$ cat config.mk
export PLATFORM = ihp-sg13g2
export DESIGN_NAME = mux_sel_arbiter
export DESIGN_NICKNAME = d
export VERILOG_FILES = /design/src/rtl/mux_sel_arbiter.sv
export SDC_FILE = /design/constraint.sdc
export NUM_CORES = 1
export LEC_CHECK = 0
export BUFFER_PORTS_ARGS = -buffer_cell sg13g2_buf_2
export CAP_MARGIN = 40
export CORE_MARGIN = 25
export CORE_UTILIZATION = 30
export CTS_CLUSTER_DIAMETER = 50
export DETAILED_ROUTE_END_ITERATION = 16
export PLACE_DENSITY = 0.45
export SYNTH_ARGS = -nofsm -noshare
export SYNTH_HDL_FRONTEND = slang
export SYNTH_SLANG_ARGS = --single-unit
$ cat constraint.sdc
create_clock -name clk -period 1.7 [get_ports clk]
set_clock_uncertainty 0.15 [all_clocks]
set_input_delay 0.085 -clock clk [delete_from_list [all_inputs] [get_ports clk]]
set_output_delay 0.085 -clock clk [all_outputs]
set_load 0.02 [all_outputs]
$ cat src/rtl/mux_sel_arbiter.sv
// Round-robin arbiter that drives an 8:1 mux select, with a grant hold timer.
// Optional feature: define MUX_SEL_LOCK_EN to add the lock input, which holds a grant across ack.
module mux_sel_arbiter #(
  parameter int unsigned TIMEOUT = 15
) (
  input  logic       clk,
  input  logic       rst_n,
  input  logic [7:0] req,
  input  logic       ack,
`ifdef MUX_SEL_LOCK_EN
  input  logic       lock,
`endif
  output logic [2:0] sel,
  output logic       valid,
  output logic       timeout
);

  typedef enum logic {
    IDLE  = 1'b0,
    GRANT = 1'b1
  } state_t;

  localparam logic [7:0] CNT_LAST = 8'(TIMEOUT - 1);

  state_t     state, state_d;
  logic [2:0] ptr, ptr_d;
  logic [7:0] cnt, cnt_d;
  logic [2:0] sel_d;
  logic       valid_d, timeout_d;
  logic       lock_hold;
  logic [2:0] pick;
  logic       hit;

`ifdef MUX_SEL_LOCK_EN
  assign lock_hold = lock;
`else
  assign lock_hold = 1'b0;
`endif

  // First requester at or above ptr, wrapping 7->0.
  always_comb begin
    pick = ptr;
    hit  = 1'b0;
    for (int i = 0; i < 8; i++) begin
      if (!hit && req[ptr + 3'(i)]) begin
        pick = ptr + 3'(i);
        hit  = 1'b1;
      end
    end
  end

  always_comb begin
    // NOTE: every signal gets a default before the case so no path leaves one unassigned (no latches).
    state_d   = state;
    sel_d     = sel;
    valid_d   = valid;
    timeout_d = 1'b0;
    ptr_d     = ptr;
    cnt_d     = cnt;
    unique case (state)
      IDLE: begin
        valid_d = 1'b0;
        if (req != 8'd0) begin
          sel_d   = pick;
          valid_d = 1'b1;
          cnt_d   = 8'd0;
          state_d = GRANT;
        end
      end
      GRANT: begin
        // Priority: ack beats the timer, and the timer beats a dropped request.
        if (ack && lock_hold) begin
          cnt_d = 8'd0;
        end else if (ack) begin
          ptr_d   = sel + 3'd1;
          valid_d = 1'b0;
          state_d = IDLE;
        end else if (cnt == CNT_LAST) begin
          ptr_d     = sel + 3'd1;
          valid_d   = 1'b0;
          timeout_d = 1'b1;
          state_d   = IDLE;
        end else if (!req[sel]) begin
          ptr_d   = sel + 3'd1;
          valid_d = 1'b0;
          state_d = IDLE;
        end else begin
          cnt_d = cnt + 8'd1;
        end
      end
      default: state_d = IDLE;
    endcase
  end

  // NOTE: sequential state uses non-blocking assignments so every register samples pre-edge values.
  always_ff @(posedge clk or negedge rst_n) begin
    if (!rst_n) begin
      state   <= IDLE;
      sel     <= 3'd0;
      valid   <= 1'b0;
      timeout <= 1'b0;
      ptr     <= 3'd0;
      cnt     <= 8'd0;
    end else begin
      state   <= state_d;
      sel     <= sel_d;
      valid   <= valid_d;
      timeout <= timeout_d;
      ptr     <= ptr_d;
      cnt     <= cnt_d;
    end
  end

endmodule

==> flow_results.org, run 1 <==
** STA
- Setup violations remaining at the end of the flow were counted as 0.
- The number of pins with negative max-slew slack in the final report is 0.
- Dividing the final minimum period by the clock period gives 0.975.
- Pins over their fanout limit :: 0
- Remaining max-slew budget at the tightest pin :: 0.885
- Number of failing hold endpoints at the final stage :: 0
- Derived from the worst setup path, the maximum achievable clock frequency is 603 MHz.
- The routed design could run at a clock period as short as 1.66 ns.
- For the pin with the worst max-slew slack, the measured transition is 0.289 ns.
- Unrepaired setup endpoints after global routing :: yes

** Floorplanning
- Horiz. Die Dim :: 148 um
- Core footprint :: a little over 9000 um2
- Die footprint :: 22,000 um2
- Initial core utilization :: 0.315
- The design received a total of 0 well taps at floorplan.
- Boundary pin count :: 16
- Die boundary height :: 148 um
- Number of core rows :: 25

** Pwr
- In this run the power density over the cells is 776 nW/um2.
- Max rail drop VDD :: 3.42 mV
- Power comes to 0.00263 W.
- In this run the static leakage power is 378 nW.

** Synth
- Cells after synthesis :: 192
- Post-synthesis sequential area ratio :: 0.287
- Count of cell types in the netlist :: 30
- Synthesis produced a netlist with a net count of roughly 200.
- Post-Syn Area per Cell :: 15.1 um2
- Synth Register Bits :: 17
- After synthesis the cells add up to around 2900 um2.
- For this run, the number of Yosys warnings is 1.

** Clock tree
- Reg clk slew, reported paths :: 0.04 ns
- The longest clock path from root to sink contains 2 buffers.
- The later pin in the worst-skew pair is clocked with a latency of roughly 0.19 ns.
- TritonCTS clock tree :: built
- Clock tree synthesis inserted a total of 5 buffers.
- CTS H-tree lvls :: 2
- For this design, the sink count on the clock tree is 17.
- Root cell of the clock tree :: sg13g2_buf_4

** Place
- HPWL after detailed placement :: 5.14 mm
- Routability-driven placement finished with a final weighted congestion of 0.505.
- The count of buffers added on input and output ports is 15.
- The placed instances occupy a cell area of between 3000 and 4000 um2.
- Cells after DPL :: 232

** Final layout
- Synthesis-to-finish area growth :: 16.8%
- Once layout is complete, the cells apart from fillers number 248.
- Number of nets in the final layout :: 258
- The finished cells cover 3390 um2.
- At the end of the flow the core is filled with cells to 0.368.
- Count of antenna diodes in the layout :: 0
- Share of post-route cells with drive strength above 1 :: 0.149

** Outcome
- Status :: finished clean

** Drt
- Dividing the detail-routed wire length by the instance count gives 26.1 um.
- Before antenna repair, the detailed router went through 4 iterations.
- Number of vias per cell :: 6.57
- The count of nets left with antenna violations once routing finished came out at 0.
- The routed layout has 1,629 vias.
- After the first detailed-routing iteration, the DRC count stood at 125.
- Number of remaining DRC errors :: 0
- After detailed routing, the total wire length is 6.47 mm.

** Global routing
- The number of global-route vias before repair was 1,680.
- Grt ovf :: 0
- Number of antenna violations at the first check in global routing :: 0
- Global-route usage over all layers :: 0.0419
- Largest net degree at the start of global routing :: 9
- The first global-routing pass estimated 10.5 mm of wire.

** Setup path
- CP startpoint kind :: flop
- The worst register-to-register path has a depth of 7.
- The critical path is of the reg2reg type.
- Endpoint kind of the worst setup timing path :: flop
- In this run the worst path has a maximum fanout of 7.
- Required time at the worst-slack endpoint :: about 1.6 ns
- Data arrives at the worst endpoint at 1.57 ns.

** Worst hold path
- Along the worst hold path, the cell count comes to 1.
- Min-Delay Path Class :: reg2reg

** Flow run
- Maxcap violations :: 0
[Yosys cell counts]
master / number / area share
sg13g2_a21o_1: 4 / 0.018
sg13g2_a21oi_1: 8 / 0.025
sg13g2_a221oi_1: 4 / 0.020
sg13g2_a22oi_1: 3 / 0.011
sg13g2_and2_1: 7 / 0.022
sg13g2_and4_1: 2 / 0.010
sg13g2_buf_1: 4 / 0.010
sg13g2_buf_16: 1 / 0.016
sg13g2_buf_2: 5 / 0.016
sg13g2_buf_4: 1 / 0.0050
sg13g2_dfrbpq_1: 17 / 0.29
sg13g2_inv_1: 13 / 0.024
sg13g2_mux2_1: 11 / 0.069
sg13g2_mux2_2: 2 / 0.014
sg13g2_mux4_1: 10 / 0.13
sg13g2_nand2_1: 13 / 0.033
sg13g2_nand2b_1: 3 / 0.0094
sg13g2_nand3_1: 10 / 0.031
sg13g2_nand3b_1: 2 / 0.0088
sg13g2_nand4_1: 4 / 0.015
sg13g2_nor2_1: 17 / 0.043
sg13g2_nor2_2: 1 / 0.0038
sg13g2_nor2b_1: 4 / 0.013
sg13g2_nor3_1: 11 / 0.034
sg13g2_nor4_1: 4 / 0.015
sg13g2_o21ai_1: 16 / 0.050
sg13g2_or2_1: 3 / 0.0094
sg13g2_or3_1: 3 / 0.013
sg13g2_xnor2_1: 4 / 0.020
sg13g2_xor2_1: 5 / 0.025
[critical path: stages (launching register included)]
cell and delay [ns]:
sg13g2_dfrbpq_2 0.24, sg13g2_mux2_2 0.23, sg13g2_or3_1 0.16, sg13g2_a221oi_1 0.22, sg13g2_nand4_1 0.19, sg13g2_and4_1 0.13, sg13g2_a221oi_1 0.12, sg13g2_nand3_1 0.09
[stage by stage]
stage,hold slack [ns],setup WS (ns),setup TNS [ns]
after floorplan,-0.00628,0.00694,0
after global placement,0.0792,0.0198,0
after CTS,0.164,0.00617,0
after detailed placement,0.0735,0.0146,0
final,0.163,0.0418,0
after global routing,0.187,-0.0687,-0.103
[layout by cell type, fill, tap and decap left out, types with 7 or more instances in the layout]
cell / n
sg13g2_a21oi_1: 8
sg13g2_and2_1: 7
sg13g2_buf_1: 33
sg13g2_buf_2: 22
sg13g2_dfrbpq_1: 15
sg13g2_inv_1: 16
sg13g2_mux2_1: 10
sg13g2_mux4_1: 10
sg13g2_nand2_1: 13
sg13g2_nand3_1: 10
sg13g2_nor2_1: 17
sg13g2_nor3_1: 10
sg13g2_o21ai_1: 16
[worst paths after layout]
| kind | from | endpoint | slack [ns] |
|---|---|---|---|
| setup reg to reg | ptr[0] | sel[1] | 0.04 |
| min in group asynchronous | rst_n | cnt[0] | 0.30 |
| setup / recovery | ptr[0] | sel[1] | 0.04 |
| hold / removal | valid | valid | 0.16 |
| hold reg to reg | valid | valid | 0.16 |
| max in group asynchronous | rst_n | cnt[5] | 0.81 |
[registers in the layout (all words and copies together), names as in the netlist]
register / flops
cnt: 8
state: 1
ptr: 3
sel: 3
valid: 1
timeout: 1
[final cells by class]
class / instances / area [um2]
clock buffers: 5 / 72.6
flip-flops and latches: 17 / 836
inverters: 13 / 70.8
repair buffers: 59 / 510
clock inverters: 3 / 16.3
multi-input cells: 151 / 1880
fillers: 603 / 5820
[power by group]
part,switching [W],internal (W)
clock network,0.000105,0.000113
logic,0.000788,0.000830
registers,0.0000915,0.000704
[cells by family (layout without fill, tap and decap cells)]
group | count (synthesis) | in the layout | share of synthesized area
and+or+nand+nor | 84 | 84 | 0.260
AOI/OAI and AO/OA | 35 | 35 | 0.124
buffers and inverters | 24 | 80 | 0.0707
muxes | 23 | 23 | 0.214
DFF | 17 | 17 | 0.287
xor gates and xnor gates | 9 | 9 | 0.0450
[repair_timing]
| action | in CTS | in global routing |
|---|---|---|
| hold buffers | 2 | 0 |
| setup buffers | 1 | 5 |
| pin swaps | 1 | 10 |
| setup endpoints to repair | 2 | 3 |
| gates resized for setup | 0 | 7 |
| hold endpoints to repair | 3 | 0 |
[layer usage]
layer   global-route usage  wire, um
Metal3              0.0745      3310
Metal4            0.000421       160
Metal2              0.0945      3010
Metal5                   0         0
Note: power is estimated with default switching activity, not from simulation.
==> run 2, diff against run 1 <==
--- a/config.mk
+++ b/config.mk
@@ -7,6 +7,7 @@
 export LEC_CHECK = 0
 export BUFFER_PORTS_ARGS = -buffer_cell sg13g2_buf_2
 export CAP_MARGIN = 40
+export CORE_ASPECT_RATIO = 1.5
 export CORE_MARGIN = 25
 export CORE_UTILIZATION = 30
 export CTS_CLUSTER_DIAMETER = 50
==> run 2 against run 1 <==
Power decreased by 0.61%. Highest routed layer unchanged. Largest cell class unchanged. Utilization decreased by 0.62 points. Via count decreased by 5.2%. Sequential power increased by 1%.
==> flow_results.org, run 2 (same netlist as run 1, synthesis figures left out) <==
** Setup path
- Worst-path maximum fanout :: 7 (unchanged)
- The library cell contributing the largest single delay on the critical path was sg13g2_dfrbpq_2 (unchanged).
- The stage delay of the slowest cell on the critical path came to 0.25 ns (was 0.24 ns).
- Worst R2R Path Depth :: 7 (unchanged)
- Cell-by-cell listing of the critical path: mux2_1 > or3_1 > a221oi_1 > and4_2 > or3_1 > nand4_1 > nand3_1 (was mux2_2 > or3_1 > a221oi_1 > nand4_1 > and4_1 > a221oi_1 > nand3_1).
- The start of the worst register-to-register path is ptr[0] (unchanged).
- The category of the critical setup timing path is reg2reg (unchanged).
- The critical path data required time is 1.62 ns (about the same).
- The arrival time at the worst endpoint came to 1.60 ns (was 1.57 ns).
- The cell repeated most along the worst path is sg13g2_or3_1 (was sg13g2_a221oi_1).
- The startpoint type of the worst setup path is a flop (unchanged).
- CP Launch Point :: ptr[0] (unchanged)
- The endpoint kind of the worst setup timing path is a flop (unchanged).

** Global routing
- The global-route wire length before repair was 10.3 mm (was 10.5 mm).
- The maximum number of pins on one net before global-route repair was 9 (unchanged).
- The number of global-route vias before repair is 1,548 (was 1,680).
- Global-route usage over all layers :: 0.0412 (was 0.0419)
- The number of antenna violations at the first check in global routing is 0 (unchanged).
- Grt ovf :: 0 (unchanged)

** STA
- Unrepaired setup endpoints after global routing :: yes (unchanged)
- Maximum operating frequency :: 597 MHz (was 603 MHz)
- Post-route clock period utilization :: 0.986 (was 0.975)
- The transition time of the tightest slew-check pin is 0.260 ns (was 0.289 ns).
- Fin Hold WS :: 0.162 ns (was 0.163 ns)
- Number of pins with negative max-slew slack in the final report :: 0 (unchanged)
- The final critical-path required period was 1.68 ns (was 1.66 ns).
- Number of failing hold endpoints at the final stage :: 0 (unchanged)
- The worst slew slack as a fraction of its limit was 0.896 (was 0.885).
- Endpoints failing setup :: 0 (unchanged)
- Pins over their fanout limit :: 0 (unchanged)

** Pwr
- Sequential share of power :: 0.308 (was 0.302)
- The combinational share of power is 0.610 (was 0.615).
- Switching fraction of total power :: 0.368 (was 0.374)
- The net switching component of the power is 0.000963 W (was 0.000984 W).
- The clock share of power came to 0.082 (was 0.083).
- The internal power came to 0.00165 W (about the same).
- The power density of the placed cells is 774 nW/um2 (was 776 nW/um2).
- The worst voltage drop across the vdd grid was 5.30 mV (was 3.42 mV).
- Lkg Pwr :: 378 nW (about the same)

** Floorplanning
- The total die area came to 22,200 um2 (was 22,000 um2).
- The tap cell count came to 0 (unchanged).
- Die boundary height :: 170 um (was 148 um)
- Initial core utilization :: 0.311 (was 0.315)
- Number of core rows :: 31 (was 25)
- Core footprint :: 9340 um2 (was 9210 um2)
- Horiz. Die Dim :: 130 um (was 148 um)
- Boundary pin count :: 16 (unchanged)

** Final layout
- Registers with the highest flip-flop counts: cnt (8), ptr (3), sel (3) (unchanged).
- Most frequent standard cell in the layout excluding fill and tap cells :: sg13g2_buf_1 (unchanged)
- Filler cells :: 655 (was 603)
- The top register by number of flip-flops was cnt (unchanged).
- Most frequent cells in the layout :: 27 x sg13g2_buf_1, 21 x sg13g2_buf_2, 17 x sg13g2_nor2_1 (was 33 x sg13g2_buf_1, 22 x sg13g2_buf_2, 17 x sg13g2_nor2_1)
- The number of diodes added for antenna fixing is 0 (unchanged).
- The net count of the finished layout came to 253 (was 258).
- Synthesis-to-finish area growth :: 16.4% (was 16.8%)
- The summed area of non-filler cells in the final layout was 3380 um2 (was 3390 um2).
- The non-filler instance count after layout is 243 (was 248).
- The post-layout utilization of the core was 0.362 (was 0.368).
- The number of flip-flops under the largest register name is 8 (unchanged).
- Share of post-route cells with drive strength above 1 :: 0.160 (was 0.149)

** Place
- Count of port buffers added during placement :: 15 (unchanged)
- The total instance count after detailed placement came to 227 (was 232).
- Instance area after placement :: 3160 um2 (was 3190 um2)
- HPWL after detailed placement :: 5.20 mm (was 5.14 mm)
- The routability congestion estimate from global placement came to 0.475 (was 0.505).

** Clock tree
- Reg clk slew, reported paths :: 0.04 ns (about the same)
- The maximum level of the CTS H-tree is 2 (unchanged).
- The total clock sinks came to 17 (unchanged).
- Clk buf depth :: 2 (unchanged)
- TritonCTS buffer count :: 5 (unchanged)
- Later-pin clock latency in the skew report :: 0.19 ns (about the same)
- The clock tree root buffer cell is sg13g2_buf_4 (unchanged).
- TritonCTS clock tree :: built (unchanged)

** Outcome
- Status :: finished clean (unchanged)

** Drt
- The count of nets left with antenna violations after detail routing was 0 (unchanged).
- The routed wire length per instance came to 26.5 um (was 26.1 um).
- The via count is 1,544 (was 1,629).
- The iteration count of the initial detailed-routing pass came to 4 (unchanged).
- Drt first-iter violations :: 103 (was 125)
- Sum of routed wire length over all layers :: 6.45 mm (was 6.47 mm)
- The via-per-instance ratio came to 6.35 (was 6.57).
- The number of remaining DRC errors came to 0 (unchanged).

** Flow run
- Maxcap violations :: 0 (unchanged)

** Worst hold path
- The count of cells along the worst hold path was 1 (unchanged).
- The launch point of the worst hold path is valid (unchanged).
- The worst min-delay path category is reg2reg (unchanged).
==> run 2: path summary, 6_finish.rpt <==
kind / to / slack (ns)
worst max register to register: sel[1] / 0.02
max in group asynchronous: sel[1] / 0.80
min in group asynchronous: cnt[0] / 0.31
worst max-delay path: sel[1] / 0.02
worst min register to register: valid / 0.16
worst min-delay path: valid / 0.16
==> run 2: power groups by stage <==
stage / clock (W) / sequential, W / combinational (W)
after detailed placement: 0 / 0.000810 / 0.00152
after floorplan: 0 / 0.000792 / 0.00116
final: 0.000213 / 0.000806 / 0.00160
after CTS: 0.000221 / 0.000807 / 0.00155
after global placement: 0 / 0.000812 / 0.00154
after global routing: 0.000239 / 0.000820 / 0.00176
==> run 2: worst max-delay path, delay by kind of cell (launching register included) <==
family / cells / cell delay, ns
AO/OA/AOI/OAI: 1 / 0.21
flip-flops: 1 / 0.25
multiplexers: 1 / 0.25
AND/OR/NAND/NOR: 5 / 0.69
==> run 2: timing repair <==
action / in CTS / in global routing
resized for setup: 3 / 8
pin swaps: 1 / 4
gates cloned: 0 / 0
hold buffers: 2 / 0
setup buffers: 1 / 5
endpoints found under the setup margin: 3 / 3
hold endpoints to repair: 4 / 0
==> run 2: metrics by stage <==
step / total power [W] / setup WS (ns) / setup TNS, ns
floorplan: 0.00195 / 0.00694 / 0
global placement: 0.00235 / -0.102 / -0.210
detailed placement: 0.00233 / -0.0957 / -0.190
CTS: 0.00258 / 0.0000843 / 0
global route: 0.00282 / -0.0632 / -0.160
finish: 0.00262 / 0.0237 / 0
==> run 2: layer usage <==
metal / wire length [um] / GRT usage / vias to the layer above / share of wire
Metal1: - / - / 816 / -
Metal2: 3730 / 0.116 / 703 / 0.58
Metal3: 2550 / 0.0566 / 25 / 0.39
Metal4: 171 / 0 / 0 / 0.027
Metal5: 0 / 0 / - / 0
==> run 2: cell type report <==
cell class / count / area (um2) / share of cell area
clock buffers: 5 / 72.6 / 0.0215
clock inverters: 3 / 16.3 / 0.00483
inverters: 13 / 70.8 / 0.0209
multi-input cells: 151 / 1890 / 0.559
flip-flops and latches: 17 / 835 / 0.247
repair buffers: 54 / 495 / 0.147
==> run 3, diff against run 2 <==
--- a/config.mk
+++ b/config.mk
@@ -9,10 +9,10 @@
 export CAP_MARGIN = 40
 export CORE_ASPECT_RATIO = 1.5
 export CORE_MARGIN = 25
-export CORE_UTILIZATION = 30
+export CORE_UTILIZATION = 50
 export CTS_CLUSTER_DIAMETER = 50
 export DETAILED_ROUTE_END_ITERATION = 16
-export PLACE_DENSITY = 0.45
+export PLACE_DENSITY = 0.7
 export SYNTH_ARGS = -nofsm -noshare
 export SYNTH_HDL_FRONTEND = slang
 export SYNTH_SLANG_ARGS = --single-unit
==> run 3 against run 2 <==
The run now ends with negative setup slack unresolved. Design area up 0.43%. Register-to-register slack lost 0.03 ns. First-iteration DRC count rose by 100%. Final cell count up 0.41%. Fmax fell by 1.9%. Largest power group unchanged. Clock power barely moved. Via count increased by 9.1%.
==> flow_results.org, run 3 (same netlist as run 1, synthesis figures left out) <==
** Clock tree
- The clock-pin slew on the worst setup and hold paths came to 0.05 ns (was 0.04 ns).
- Root cell of the clock tree :: sg13g2_buf_4 (unchanged)
- The CTS tree was built (unchanged).
- Clk buf depth :: 2 (unchanged)
- The clock latency of the later-clocked register in the worst-skew pair came to 0.19 ns (about the same).
- CTS H-tree lvls :: 2 (unchanged)
- TritonCTS buffer count :: 5 (unchanged)
- The total clock sinks came to 17 (unchanged).

** Floorplanning
- The core box area was 5570 um2 (was 9340 um2).
- Initial core utilization :: 0.521 (was 0.311)
- The vertical die dimension was 143 um (was 170 um).
- Tap cell instance count :: 0 (unchanged)
- Number of core rows :: 24 (was 31)
- Boundary pin count :: 16 (unchanged)
- Die footprint :: 16,100 um2 (was 22,200 um2)
- Horiz. Die Dim :: 112 um (was 130 um)

** Final layout
- The number of flip-flops under the largest register name was 8 (unchanged).
- Count of antenna diodes in the layout :: 0 (unchanged)
- The area occupied by registers came to 836 um2 (was 835 um2).
- Synthesis-to-finish area growth :: 16.9% (was 16.4%)
- The most common cell after layout, fill and taps aside was sg13g2_buf_1 (unchanged).
- Footprint of the multi-input gates :: 1890 um2 (about the same)
- The number of fillers in the final layout is 304 (was 655).
- Registers with the highest flip-flop counts :: cnt (8), ptr (3), sel (3) (unchanged)
- Final Non-Filler Cells :: 244 (was 243)
- Share of post-route cells with drive strength above 1 :: 0.160 (about the same)
- Largest Register :: cnt (unchanged)
- Number of nets in the final layout :: 254 (was 253)
- Most frequent cells in the layout: 29 x sg13g2_buf_1, 20 x sg13g2_buf_2, 17 x sg13g2_nor2_1 (was 27 x sg13g2_buf_1, 21 x sg13g2_buf_2, 17 x sg13g2_nor2_1).

** STA
- The number of hold-slack violations in the final timing report is 0 (unchanged).
- Pins over their fanout limit :: 0 (unchanged)
- The worst slew slack as a fraction of its limit was 0.879 (was 0.896).
- Number of pins with negative max-slew slack in the final report :: 0 (unchanged)
- The maximum clock frequency is 585 MHz (was 597 MHz).
- Endpoints failing setup :: 1 (was 0)
- Unrepaired setup endpoints after global routing :: yes (unchanged)
- Post-route clock period utilization :: 1.01 (was 0.986)
- The transition time of the tightest slew-check pin was 0.302 ns (was 0.260 ns).
- Min Clock Period, post-route :: 1.71 ns (was 1.68 ns)
- The final worst slack was -0.00896 ns (was 0.0237 ns).
- Fin Hold WS :: 0.161 ns (was 0.162 ns)

** Outcome
- Status: complete, but fails checks (was finished clean).
- Violations in the final reports :: negative setup slack

** Place
- The total instance count after detailed placement was 224 (was 227).
- The half-perimeter wire length of the detailed placement result was 5.06 mm (was 5.20 mm).
- The count of buffers from port buffering came to 15 (unchanged).
- Final RePlAce weighted congestion :: 0.545 (was 0.475)

** Drt
- Detailed-routed wire length on Metal4 :: 577 um (was 171 um)
- The count of nets left with antenna violations after detail routing is 0 (unchanged).
- The number of remaining DRC errors is 0 (unchanged).
- Drt first-iter violations :: 207 (was 103)
- Sum of routed wire segments on Metal2 :: 3.66 mm (was 3.73 mm)
- The routed wire length came to 6.65 mm (was 6.45 mm).
- Number of vias per cell :: 6.91 (was 6.35)
- The iteration count of the initial detailed-routing pass is 4 (unchanged).
- The routed wire length per instance was 27.3 um (was 26.5 um).
- Routed wire length on Metal3 :: 2.41 mm (was 2.55 mm)
- Vias after detailed routing :: 1,685 (was 1,544)

** Global routing
- Grt ovf :: 0 (unchanged)
- The global-route track usage on Metal3 was 0.0740 (was 0.0566).
- Metal4 Track Usage GR :: 0.00698 (was 0)
- Layer with the highest usage after global routing :: Metal2 (unchanged)
- The number of antenna violations at the first check in global routing is 0 (unchanged).
- The total global routing track utilization was 0.0591 (was 0.0412).
- Via count of the first global-routing pass :: 1,595 (was 1,548)
- The global-route wire length before repair came to 10.4 mm (was 10.3 mm).
- Global routing usage on Metal2 :: 0.169 (was 0.116)
- Largest net degree at the start of global routing :: 9 (unchanged)

** Setup path
- Crit path buffers/inverters :: 1 (was 0)
- Slowest cell on crit path :: sg13g2_dfrbpq_2 (unchanged)
- The cell type group with the largest total delay on the critical path was simple AND/OR/NAND/NOR gates (unchanged).
- The critical path data required time was 1.61 ns (was 1.62 ns).
- The startpoint type of the worst setup path is a flop (unchanged).
- Cell-by-cell listing of the critical path: mux2_2 > buf_1 > mux4_1 > nor4_2 > and4_1 > or3_1 > nand4_1 > nand3_1 (was mux2_1 > or3_1 > a221oi_1 > and4_2 > or3_1 > nand4_1 > nand3_1).
- The largest fanout on the critical path is 8 (was 7).
- Endpoint kind of the worst setup timing path :: flop (unchanged)
- Data arrival time of the critical path :: 1.62 ns (was 1.60 ns)
- Longest individual stage delay on the worst path :: 0.25 ns (about the same)
- The category of the critical setup timing path is reg2reg (unchanged).

** Flow run
- The reported max-cap violation count was 0 (unchanged).

** Pwr
- Total power per unit cell area :: 778 nW/um2 (was 774 nW/um2)
- Lkg Pwr :: 155 nW (was 378 nW)
- The worst voltage drop across the vdd grid was 8.08 mV (was 5.30 mV).

** Worst hold path
- Min-Delay Path Class :: reg2reg (unchanged)
run 3: what timing repair did:
| action | in CTS | in global routing |
|---|---|---|
| hold buffers | 2 | 0 |
| endpoints found under the hold margin | 6 | 0 |
| pin swaps | 1 | 5 |
| setup endpoints to repair | 1 | 3 |
| setup buffers | 2 | 8 |
| resized for setup | 2 | 9 |
run 3: cell type report:
class / count / area share
sequential: 17 / 0.247
clock buffer: 5 / 0.0214
inverter: 13 / 0.0214
multi-input combinational: 151 / 0.556
clock inverter: 3 / 0.00481
timing repair buffer: 55 / 0.150
run 3: worst paths after layout:
kind	start	to	slack [ns]	cells past startpoint
min reg2reg	valid	valid	0.16	1
max reg2reg	ptr[0]	sel[1]	-0.009	8
max	ptr[0]	sel[1]	-0.009	8
max in group asynchronous	rst_n	sel[1]	0.59	4
min	valid	valid	0.16	1
min in group asynchronous	rst_n	ptr[2]	0.36	2
run 3: per-stage QoR:
step / utilization / cell area [um2] / setup TNS (ns) / worst slack [ns] / power [W]
6_report: 0.609 / 3390 / -0.00896 / -0.00896 / 0.00264
5_1_grt: 0.609 / 3390 / -0.173 / -0.0930 / 0.00282
4_1_cts: 0.589 / 3280 / 0 / 0.00347 / 0.00254
3_5_place_dp: 0.563 / 3140 / -0.0290 / -0.0290 / 0.00230
3_3_place_gp: 0.563 / 3140 / 0 / 0.0262 / 0.00226
2_1_floorplan: - / 2900 / 0 / 0.00694 / 0.00195
run 3: report_power, final:
group / total [W] / internal, W / switching, W
combinational: 0.00162 / 0.000836 / 0.000779
sequential: 0.000809 / 0.000704 / 0.000106
clock: 0.000216 / 0.000113 / 0.000103
total: 0.00264 / 0.00165 / 0.000987
run 3: layer usage:
metal | part of all wire | vias to the layer above
Metal5 | 0 | -
Metal4 | 0.087 | 0
Metal2 | 0.55 | 787
Metal3 | 0.36 | 72
Metal1 | - | 826
